[src/rtl/aes_ctrl_pkg.sv]
// Shared types and constants for the AES serial sequencing controller.
// Holds the controller state enum, sticky error codes and default
// serial lengths used by aes_spi_ctrl and aes_ctrl_bit_counter.
package aes_ctrl_pkg;

  localparam int unsigned KEY_BITS_DEF   = 256;
  localparam int unsigned BLOCK_BITS_DEF = 128;
  localparam int unsigned IDX_W          = 8;   // bit_idx width
  localparam int unsigned LIM_W          = 9;   // wide enough to hold 256
  localparam int unsigned ERR_W          = 2;

  localparam logic [ERR_W-1:0] ERR_NONE       = 2'd0;
  localparam logic [ERR_W-1:0] ERR_SHORT_LOAD = 2'd1;
  localparam logic [ERR_W-1:0] ERR_TIMEOUT    = 2'd2;
  localparam logic [ERR_W-1:0] ERR_SHORT_READ = 2'd3;

  typedef enum logic [2:0] {
    ST_IDLE,
    ST_LOAD,
    ST_LOAD_END,
    ST_START,
    ST_WAIT,
    ST_READY,
    ST_SHIFT
  } state_t;

endpackage

[src/rtl/aes_ctrl_bit_counter.sv]
// Bit index counter shared by the serial load and result shift phases.
// Ports: clk, rst (sync, active-high); clr zeroes the index, inc advances
// it; limit is the phase length in bits; cnt is the registered index;
// last_c flags that cnt sits on the final bit (limit-1). The index never
// wraps: it holds at limit-1 until the next clr.
module aes_ctrl_bit_counter
  import aes_ctrl_pkg::*;
(
  input  logic             clk,
  input  logic             rst,
  input  logic             clr,
  input  logic             inc,
  input  logic [LIM_W-1:0] limit,
  output logic [IDX_W-1:0] cnt,
  output logic             last_c
);

  assign last_c = ({1'b0, cnt} == (limit - LIM_W'(1)));

  // Saturating index register
  always_ff @(posedge clk) begin
    if (rst) begin
      cnt <= '0;
    end else if (clr) begin
      cnt <= '0;
    end else if (inc && !last_c) begin
      cnt <= cnt + IDX_W'(1);
    end
  end

endmodule

[src/rtl/aes_spi_ctrl.sv]
// Sequencing controller between the serial host interface and the AES core.
// Counts the KEY_BITS serial load bits, pulses core_start once, waits for
// core_done, then gates the BLOCK_BITS result shift-out.
// Ports: clk, rst (sync, active-high), cs (host window), core_done (core
// completion pulse); outputs load_en, shift_en, bit_idx, core_start,
// result_ready, busy, err (sticky: 0 none, 1 short load, 2 timeout,
// 3 short read). All outputs are registered.
// Build option AES_CTRL_TIMEOUT_EN: adds the TIMEOUT parameter and a WAIT
// cycle counter that aborts with err=2 when core_done never arrives.
module aes_spi_ctrl
  import aes_ctrl_pkg::*;
#(
  parameter int unsigned KEY_BITS   = KEY_BITS_DEF,
  parameter int unsigned BLOCK_BITS = BLOCK_BITS_DEF
`ifdef AES_CTRL_TIMEOUT_EN
  ,
  parameter int unsigned TIMEOUT    = 1024
`endif
) (
  input  logic             clk,
  input  logic             rst,
  input  logic             cs,
  input  logic             core_done,
  output logic             load_en,
  output logic             shift_en,
  output logic [IDX_W-1:0] bit_idx,
  output logic             core_start,
  output logic             result_ready,
  output logic             busy,
  output logic [ERR_W-1:0] err
);

  state_t           state;
  state_t           state_nxt;
  logic [ERR_W-1:0] err_nxt;
  logic             cnt_clr;
  logic             cnt_inc;
  logic             last_c;
  logic [LIM_W-1:0] limit;
  logic             tmo_hit_c;

  // One counter serves both phases; only the length differs
  assign limit = (state == ST_SHIFT) ? LIM_W'(BLOCK_BITS) : LIM_W'(KEY_BITS);

  aes_ctrl_bit_counter u_bit_counter (
    .clk    (clk),
    .rst    (rst),
    .clr    (cnt_clr),
    .inc    (cnt_inc),
    .limit  (limit),
    .cnt    (bit_idx),
    .last_c (last_c)
  );

`ifdef AES_CTRL_TIMEOUT_EN
  localparam int unsigned TMO_W = (TIMEOUT > 1) ? $clog2(TIMEOUT) : 1;
  logic [TMO_W-1:0] tmo_cnt;

  // Counts cycles spent in WAIT; restarts whenever WAIT is left
  always_ff @(posedge clk) begin
    if (rst || (state != ST_WAIT)) begin
      tmo_cnt <= '0;
    end else begin
      tmo_cnt <= tmo_cnt + TMO_W'(1);
    end
  end

  assign tmo_hit_c = (tmo_cnt == TMO_W'(TIMEOUT - 1));
`else
  assign tmo_hit_c = 1'b0;
`endif

  // State and registered Moore outputs, decoded from the next state
  always_ff @(posedge clk) begin
    if (rst) begin
      state        <= ST_IDLE;
      err          <= ERR_NONE;
      load_en      <= 1'b0;
      shift_en     <= 1'b0;
      core_start   <= 1'b0;
      result_ready <= 1'b0;
      busy         <= 1'b0;
    end else begin
      state        <= state_nxt;
      err          <= err_nxt;
      load_en      <= (state_nxt == ST_LOAD);
      shift_en     <= (state_nxt == ST_SHIFT);
      core_start   <= (state_nxt == ST_START);
      result_ready <= (state_nxt == ST_READY);
      busy         <= (state_nxt != ST_IDLE);
    end
  end

  // Next-state, error and counter control
  always_comb begin
    state_nxt = state;
    err_nxt   = err;
    cnt_clr   = 1'b0;
    cnt_inc   = 1'b0;
    case (state)
      ST_IDLE: begin
        if (cs) begin
          state_nxt = ST_LOAD;
          err_nxt   = ERR_NONE;
          cnt_clr   = 1'b0 | 1'b1;
        end
      end
      ST_LOAD: begin
        // Final bit already captured: cs low here is a complete load
        if (last_c) begin
          state_nxt = cs ? ST_LOAD_END : ST_START;
        end else if (cs) begin
          cnt_inc = 1'b1;
        end else begin
          state_nxt = ST_IDLE;
          err_nxt   = ERR_SHORT_LOAD;
        end
      end
      ST_LOAD_END: begin
        if (!cs) begin
          state_nxt = ST_START;
        end
      end
      ST_START: begin
        state_nxt = ST_WAIT;
      end
      ST_WAIT: begin
        // core_done takes priority over an expiring timeout
        if (core_done) begin
          state_nxt = ST_READY;
        end else if (tmo_hit_c) begin
          state_nxt = ST_IDLE;
          err_nxt   = ERR_TIMEOUT;
        end
      end
      ST_READY: begin
        if (cs) begin
          state_nxt = ST_SHIFT;
          cnt_clr   = 1'b1;
        end
      end
      ST_SHIFT: begin
        if (last_c) begin
          state_nxt = ST_IDLE;
        end else if (cs) begin
          cnt_inc = 1'b1;
        end else begin
          state_nxt = ST_IDLE;
          err_nxt   = ERR_SHORT_READ;
        end
      end
      default: begin
        state_nxt = ST_IDLE;
      end
    endcase
  end

endmodule

[config.mk]
export PLATFORM = asap7
export DESIGN_NAME = aes_spi_ctrl
export DESIGN_NICKNAME = d
export VERILOG_FILES = /design/src/rtl/aes_ctrl_pkg.sv /design/src/rtl/aes_ctrl_bit_counter.sv /design/src/rtl/aes_spi_ctrl.sv
export SDC_FILE = /design/constraint.sdc
export NUM_CORES = 1
export LEC_CHECK = 0
export BUFFER_PORTS_ARGS = -buffer_cell BUFx2_ASAP7_75t_R
export CAP_MARGIN = 5
export CORE_ASPECT_RATIO = 2
export CORE_MARGIN = 3
export CORE_UTILIZATION = 45
export CORNER = TC
export DETAILED_ROUTE_END_ITERATION = 7
export HOLD_SLACK_MARGIN = 6.0
export PLACE_DENSITY = 0.78
export SYNTH_ARGS = -nofsm -noshare
export SYNTH_HDL_FRONTEND = slang
export SYNTH_SLANG_ARGS = --single-unit
[constraint.sdc]
# times in ps, capacitances in fF
create_clock -name clk -period 268 [get_ports clk]
set_input_delay 26.8 -clock clk [delete_from_list [all_inputs] [get_ports clk]]
set_output_delay 26.8 -clock clk [all_outputs]
set_load 0.5 [all_outputs]
==> impl_metrics.ini, run 1 <==
[status]
status = complete, no violations

[clock_tree]
cts_sinks = 18
cts_tree = built
cts_htree_levels = 1
numCtsBuffers = 3
clk_pin_slew_ps = 31
cts_buffer_depth = 2
cts-root-buf = BUFx2
clk_latency_ps = 46

[setup_path]
crit_slowest_cell = DFFHQNx1
worst_ep_required_time_ps = 300
worst_setup_path_start_kind = register
endpoint_kind = register
path_delay_family = simple AND/OR/NAND/NOR gates
path_cells = OR4x1 -> OR2x2 -> OR4x1 -> AO21x2 -> NAND3x1
cp_max_fo = 4
critPathKind = register to register
crit_buf_inv = 0
critPathMostFrequentCell = OR4x1
arrival_ps = 290
max_stage_delay_ps = 63

[cells_and_area]
drive_gt1_share_pct = 36.1
multi_input_area_um2 = 9.08
seqCellArea_um2 = 5.25
post-route-util_pct = 58.7
area_growth_pct = 23.1
final.fill_count = 195
n_antenna_cell = 0
final_cell_mix = 22 x BUFx2, 21 x INVx1, 18 x DFFHQNx1, 10 x BUFx3, 9 x AO21x1
final_nets = 161
fin_cells = 215
layout_commonest_cell = BUFx2

[die]
io_pins = 19
start_util_pct = 47.7
die_h_um = 14.5
rows = 30
coreArea_um2 = 33.7
die_w_um = 10.2
dieArea_um2 = 148

[synthesis]
synth.avg_cell_area_um2 = 0.126
ys.flop_type = DFFHQNx1
synth.distinct_cells = 35
synth-seq-area-share_pct = 32.7
async_reset_ff_share_pct = 0
ys_ff_latch = 18
synth_fp_nets = 132
syn_inst = 128
yosysWarnings = 1
syn-cell-area_um2 = 16.1

[power_and_ir_drop]
power_mw = 0.143
switching_share_pct = 27.3
seqPwrFrac_pct = 58.0
internal-power_mw = 0.104
pwr-share-comb_pct = 16.8
power.density_mw_per_mm2 = 7240
ir_drop_uv = 2020
clock_power_share_pct = 25.2
p_switching_mw = 0.0390
p_leak_nw = 17.5

[route]
drc_errors = 0
wirelength_um = 353
viasPerCell = 5.81
vias = 1249
avgRoutedWirePerCell_um = 1.64
drt_first_pass_iters = 2
antenna_left = 0
drt_iter0_markers = 40

[sta]
fin_skew_ps = 3.40
post-route-period-util_pct = 96.3
rsz0062_at_grt = false
finalHoldViolCount = 0
relSlewSlack_pct = 81.1
worst_slew_pin_slew_ps = 60.4
finalMaxSlewViolations = 0
setup_viol = 0
fmax_mhz = 3870
fin_setup_tns_ps = 0
period_needed_ps = 258

[global_route]
track_usage_pct = 2.96
grt_pass1_vias = 1218
grt_max_degree = 17
grt_pass1_wl_um = 555
grt_overflow = 0

[hold_path]
hp-class = input pin to register

[placed_design]
port_buffers = 18
place_hpwl_um = 307
place.gp.congestion = 0.494
placed_cells = 211

[job]
cap_violations = 0
## registers in the layout, summed over array words and instances (netlist names)
register           flops
busy                   1
core_start             1
err                    2
load_en                1
result_ready           1
shift_en               1
state                  3
u_bit_counter.cnt      8
## layer usage
metal	GRT usage [%]	vias to the layer above	wire, µm	part of all wire (%)
M1	-	499	-	-
M2	4.59	687	111	31
M3	7.20	51	207	59
M4	1.26	12	25	7.1
M5	1.01	0	9	2.5
M6	0	0	0	0
M7	0	-	0	0
## cell usage after synthesis (5+ instances only)
cell type	n	share of area [%]
OAI21x1	5	3.6
OR4x1	5	3.2
AND2x2	5	2.7
DFFHQNx1	18	33
OR3x1	8	4.4
INVx1	21	5.7
AND3x1	8	4.4
NOR2x1	6	3.3
AO21x1	9	4.9
## power groups by stage
stage,Combinational (mW),Sequential [mW],Clock (mW)
3_3_place_gp,0.0235,0.0865,0
6_report,0.0241,0.0830,0.0361
5_1_grt,0.0252,0.0831,0.0383
4_1_cts,0.0241,0.0831,0.0365
2_1_floorplan,0.0184,0.0861,0
3_5_place_dp,0.0238,0.0866,0
## kinds of logic after synthesis
kind of cell	Yosys count	synth area share, %
buf+inv	29	10.8
flops	18	32.7
simple gates	46	28.5
xor+xnor	2	2.00
compound gates	33	26.0
## per-stage QoR
stage,hold slack [ps],cell area (µm²),setup WS (ps)
2_1_floorplan,49.7,16.1,21.9
3_3_place_gp,56.9,19.5,15.1
3_5_place_dp,56.6,19.5,13.2
4_1_cts,7.26,19.8,11.2
5_1_grt,9.41,19.8,3.78
6_report,9.33,19.8,9.79
## final timing paths
path              slack, ps  depth (start not counted)  endpoint                 start
setup / recovery         10                          5      busy  u_bit_counter.cnt[2]
hold reg to reg          59                          1    err[1]                err[1]
setup reg to reg         10                          5      busy  u_bit_counter.cnt[2]
hold / removal            9                          2  state[0]                    cs
## cell type report
class	count	share of cell area, %
clock buffer	3	1.11
inverter	23	5.45
multi-input combinational	81	45.9
sequential	18	26.5
tap	60	8.84
timing repair buffer	30	12.2
## timing repair
action                    in CTS  in global routing
setup buffers                  0                  0
hold buffers                   1                  0
resized for setup              0                  0
hold endpoints to repair       2                  0
Note: power is estimated with default switching activity, not from simulation.
==> inputs of run 2 (changes only) <==
==> constraint.sdc (replaced) <==
# times in ps, capacitances in fF
create_clock -name clk -period 278 [get_ports clk]
set_input_delay 27.8 -clock clk [delete_from_list [all_inputs] [get_ports clk]]
set_output_delay 27.8 -clock clk [all_outputs]
set_load 0.5 [all_outputs]
==> run 2 against run 1 <==
Sequential power shrank 4.1%. Final cell count down 0.93%. Setup slack got worse by 0.48 ps. Critical path type unchanged. Clock-buffer cell count increased by 1. Clock skew rose by 0.32 ps. Critical endpoint is now u_bit_counter.cnt[3]. Combinational power is 5% lower. Utilization decreased by 0.61 points. Global-route usage hardly changed. Die area unchanged. Flip-flop and latch count unchanged. Non-clock buffer count is 3 lower.
==> impl_metrics.ini, run 2 (synthesis results as in run 1) <==
[global_route]
track_usage_pct = 2.94
grt_pass1_wl_um = 559
grt_pass1_vias = 1184
grt_max_degree = 17
grt_overflow = 0

[clock_tree]
clk_pin_slew_ps = 34
cts_resized = 0
cts_tree = built
numCtsBuffers = 3
cts_htree_levels = 1
cts-root-buf = BUFx2
cts_buffer_depth = 2
cts_sinks = 18
clk_latency_ps = 46

[placed_design]
place_area_um2 = 19.1
port_buffers = 18
place.gp.congestion = 0.475
place_hpwl_um = 304

[setup_path]
cp.depth = 6
crit_buf_inv = 1
endpoint_kind = register
worst_setup_path_start_kind = register
critPathKind = register to register
r2r_setup_slack_ps = 9
r2r_end = u_bit_counter.cnt[3]
worst_ep_required_time_ps = 312
path_delay_family = flip-flops
cp_max_fo = 9
crit_slowest_cell = DFFHQNx1
reg2reg_depth = 6
r2r-start = state[1]
path_cells = NOR2x2 -> BUFx3 -> NAND2x1 -> AO21x1 -> OR5x1 -> AOI221x1
max_stage_delay_ps = 90
arrival_ps = 303
setup.worst_path.start = state[1]
critical_path.endpoint = u_bit_counter.cnt[3]

[sta]
post-route-period-util_pct = 96.7
fin_skew_ps = 3.72
finalHoldViolCount = 0
relSlewSlack_pct = 72.2
setup_viol = 0
worst_slew_pin_slew_ps = 88.8
finalMaxSlewViolations = 0
period_needed_ps = 269
whs_ps = 8.19
fmax_mhz = 3720
fin_setup_tns_ps = 0
rsz0062_at_grt = false

[cells_and_area]
area_growth_pct = 21.9
final.fill_count = 223
top_regs = u_bit_counter.cnt x8, state x3, err x2
regMostFlops = u_bit_counter.cnt
fin_area_um2 = 19.6
n_antenna_cell = 0
multi_input_area_um2 = 9.08
final_cell_mix = 22 x BUFx2, 21 x INVx1, 18 x DFFHQNx1, 9 x AO21x1
final_nets = 158
drive_gt1_share_pct = 35.3
seqCellArea_um2 = 5.25
layout_commonest_cell = BUFx2
largest_reg_flops = 8

[job]
cap_violations = 0

[power_and_ir_drop]
power_mw = 0.145
p_leak_nw = 16.9
ir_drop_uv = 2500
power.density_mw_per_mm2 = 7420

[hold_path]
hp-class = input pin to register

[status]
status = complete, no violations

[route]
antenna_left = 0
wl_m2_um = 105
drt_first_pass_iters = 3
top_layer = M5
route.m4.wl_um = 26
viasPerCell = 5.51
drt_iter0_markers = 16
vias = 1174
wirelength_um = 353
drc_errors = 0
route.m3.wl_um = 214
avgRoutedWirePerCell_um = 1.66

[die]
rows = 30
start_util_pct = 47.7
coreArea_um2 = 33.7
die_h_um = 14.5
io_pins = 19
die_w_um = 10.2
dieArea_um2 = 148
[run 2: timing repair]
| item | 4_1_cts | 5_1_grt |
|---|---|---|
| hold buffers | 1 | 0 |
| endpoints found under the hold margin | 3 | 0 |
| setup buffers | 0 | 1 |
| endpoints found under the setup margin | 0 | 1 |
[run 2: cell type report]
type,instances,area share (%)
Clock buffer,4,1.71
Inverter,23,5.51
Multi-Input combinational cell,81,46.4
Sequential cell,18,26.8
Tap cell,60,8.94
Timing Repair Buffer,27,10.6
[run 2: worst register-to-register path: cells and delay by family (launching register included)]
kind                   cells  stage delay [ps]
AND/OR/NAND/NOR            3               90
flip-flops                 1               90
AO/OA/AOI/OAI              2               50
buffers and inverters      1               28
[run 2: report_power, final]
part,switching (mW),internal (mW),total [mW]
registers,0.000984,0.0786,0.0796
logic,0.0127,0.0101,0.0228
clock network,0.0252,0.0177,0.0429
[run 2: worst min path at each step]
stage	start	to	slack, ps	cells past startpoint
floorplan	rst	state[1]	51	2
global placement	rst	state[1]	57	2
detailed placement	rst	state[1]	57	2
CTS	cs	state[0]	7	2
global route	cs	state[0]	8	2
finish	cs	state[0]	8	2
[run 2: per-layer routing]
layer	up-vias	track usage [%]
M5	0	0.775
M4	12	1.43
M3	45	7.40
M1	494	-
M6	0	0
M7	-	0
M2	623	4.34
[run 2: metrics by stage]
stage                     utilization, %  setup slack (ps)  cells
after CTS                           57.9              5.51    212
after detailed placement            56.7              10.8    207
after global placement              56.7              11.9    207
after floorplan                        -              31.9    128
after global routing                58.1              1.64    213
final                               58.1              9.31    213
==> inputs of run 3 (changes only) <==
--- a/config.mk
+++ b/config.mk
@@ -7,13 +7,15 @@
 export LEC_CHECK = 0
 export BUFFER_PORTS_ARGS = -buffer_cell BUFx2_ASAP7_75t_R
 export CAP_MARGIN = 5
+export CELL_PAD_IN_SITES_DETAIL_PLACEMENT = 1
+export CELL_PAD_IN_SITES_GLOBAL_PLACEMENT = 1
 export CORE_ASPECT_RATIO = 2
 export CORE_MARGIN = 3
-export CORE_UTILIZATION = 45
+export CORE_UTILIZATION = 44
 export CORNER = TC
 export DETAILED_ROUTE_END_ITERATION = 7
 export HOLD_SLACK_MARGIN = 6.0
-export PLACE_DENSITY = 0.78
+export PLACE_DENSITY = 0.91
 export SYNTH_ARGS = -nofsm -noshare
 export SYNTH_HDL_FRONTEND = slang
 export SYNTH_SLANG_ARGS = --single-unit
==> run 3 against run 2 <==
Flip-flop and latch count stayed put. Total power is 0.86% higher. Critical path type unchanged. Critical path depth is 1 lower. Final area is 0.82% higher.
==> impl_metrics.ini, run 3 (synthesis results as in run 1) <==
[setup_path]
path_cells = BUFx3 -> AO21x1 -> AND5x2 -> OR5x1 -> AOI221x1
reg2reg_depth = 5
arrival_ps = 303
endpoint_kind = register
max_stage_delay_ps = 71
worst_ep_required_time_ps = 314
worst_setup_path_start_kind = register
crit_slowest_cell = DFFHQNx1
critPathKind = register to register
crit_buf_inv = 1
cp_max_fo = 16
r2r-start = state[0]
path_delay_family = simple AND/OR/NAND/NOR gates
r2r_end = u_bit_counter.cnt[3]
r2r_setup_slack_ps = 11

[clock_tree]
cts_setup_buffers = 0
cts_hold_buf = 2
cts_htree_levels = 1
cts-root-buf = BUFx2
cts_buffer_depth = 2
clk_pin_slew_ps = 33
clk_latency_ps = 48
cts_sinks = 18
cts_resized = 0
numCtsBuffers = 3
cts_tree = built

[sta]
period_needed_ps = 267
setup_viol = 0
rsz0062_at_grt = false
fin_skew_ps = 3.70
relSlewSlack_pct = 80.7
fmax_mhz = 3740
fin_setup_tns_ps = 0
post-route-period-util_pct = 96.1
worst_slew_pin_slew_ps = 61.8
finalMaxSlewViolations = 0
finalHoldViolCount = 0

[power_and_ir_drop]
power.density_mw_per_mm2 = 7420
p_switching_mw = 0.0399
switching_share_pct = 27.2
seqPwrFrac_pct = 54.7
internal-power_mw = 0.107
pwr-share-comb_pct = 15.7
ir_drop_uv = 2010
p_leak_nw = 17.2
clock_power_share_pct = 29.7
power_mw = 0.147

[hold_path]
hold-path-endpoint = state[1]
hold_depth = 3
hp-class = input pin to register
hp-start = rst

[cells_and_area]
top_regs = u_bit_counter.cnt x8, state x3, err x2
final_cell_mix = 23 x BUFx2, 21 x INVx1, 18 x DFFHQNx1, 9 x AO21x1, 9 x BUFx3
largest_reg_flops = 8
drive_gt1_share_pct = 36.1
n_antenna_cell = 0
final_nets = 160
regMostFlops = u_bit_counter.cnt
layout_commonest_cell = BUFx2
area_growth_pct = 22.9

[die]
coreArea_um2 = 34.1
dieArea_um2 = 149
start_util_pct = 47.1
die_h_um = 14.5
io_pins = 19
rows = 30
die_w_um = 10.3

[placed_design]
port_buffers = 18
place_hpwl_um = 344
place.gp.congestion = 0.487

[global_route]
grt_overflow = 0
track_usage_pct = 3.23
grt_max_degree = 17
grt_pass1_vias = 1291
grt_pass1_wl_um = 613

[route]
wirelength_um = 393
vias = 1189
drc_errors = 0
avgRoutedWirePerCell_um = 1.83
antenna_left = 0
viasPerCell = 5.53
drt_first_pass_iters = 3
drt_iter0_markers = 32

[status]
status = complete, no violations

[job]
cap_violations = 0
run 3: cell count changes in the layout (fill, tap and decap cells not counted), sizes merged:
cell / delta
BUF: +2
run 3: through the flow:
stage	util [%]	instance area [µm²]	hold slack (ps)	worst slack, ps	cells
after CTS	57.9	19.7	12.4	12.8	215
final	57.9	19.7	12.9	10.9	215
after floorplan	-	16.1	50.7	31.9	128
after detailed placement	56.5	19.3	54.2	12.8	209
after global routing	57.9	19.7	13.4	5.88	215
after global placement	56.5	19.3	54.3	17.1	209
run 3: layout make-up:
class / instances / area [µm²]
Tap cell: 60 / 1.75
Inverter: 23 / 1.08
Clock buffer: 4 / 0.335
Sequential cell: 18 / 5.25
Fill cell: 274 / 14.4
Timing Repair Buffer: 29 / 2.25
Multi-Input combinational cell: 81 / 9.08
run 3: power groups by stage:
| stage | Clock [mW] | Combinational [mW] | Sequential (mW) |
|---|---|---|---|
| 5_1_grt | 0.0457 | 0.0242 | 0.0801 |
| 3_5_place_dp | 0 | 0.0226 | 0.0835 |
| 2_1_floorplan | 0 | 0.0177 | 0.0830 |
| 3_3_place_gp | 0 | 0.0222 | 0.0833 |
| 4_1_cts | 0.0430 | 0.0231 | 0.0801 |
| 6_report | 0.0435 | 0.0229 | 0.0801 |
run 3: metal layers:
layer | wire [µm] | GRT usage, % | vias up
M6 | 0 | 0 | 0
M1 | - | - | 498
M7 | 0 | 0 | -
M4 | 21 | 1.15 | 15
M3 | 237 | 8.14 | 32
M5 | 18 | 1.62 | 0
M2 | 115 | 4.51 | 644
run 3: how the worst max path moves through the flow:
stage                          from                    to  slack [ps]  cells after the start
5_1_grt                    state[0]  u_bit_counter.cnt[3]           6                      5
2_1_floorplan  u_bit_counter.cnt[1]                  busy          32                      5
3_3_place_gp               state[0]  u_bit_counter.cnt[3]          17                      5
4_1_cts                    state[0]  u_bit_counter.cnt[3]          13                      5
3_5_place_dp               state[0]  u_bit_counter.cnt[3]          13                      5
6_report                   state[0]  u_bit_counter.cnt[3]          11                      5
run 3: tightest hold or removal path: cells and delay by family:
| kind | cells | cell delay, ps |
|---|---|---|
| buffers and inverters | 2 | 39 |
| AO/OA/AOI/OAI | 1 | 11 |
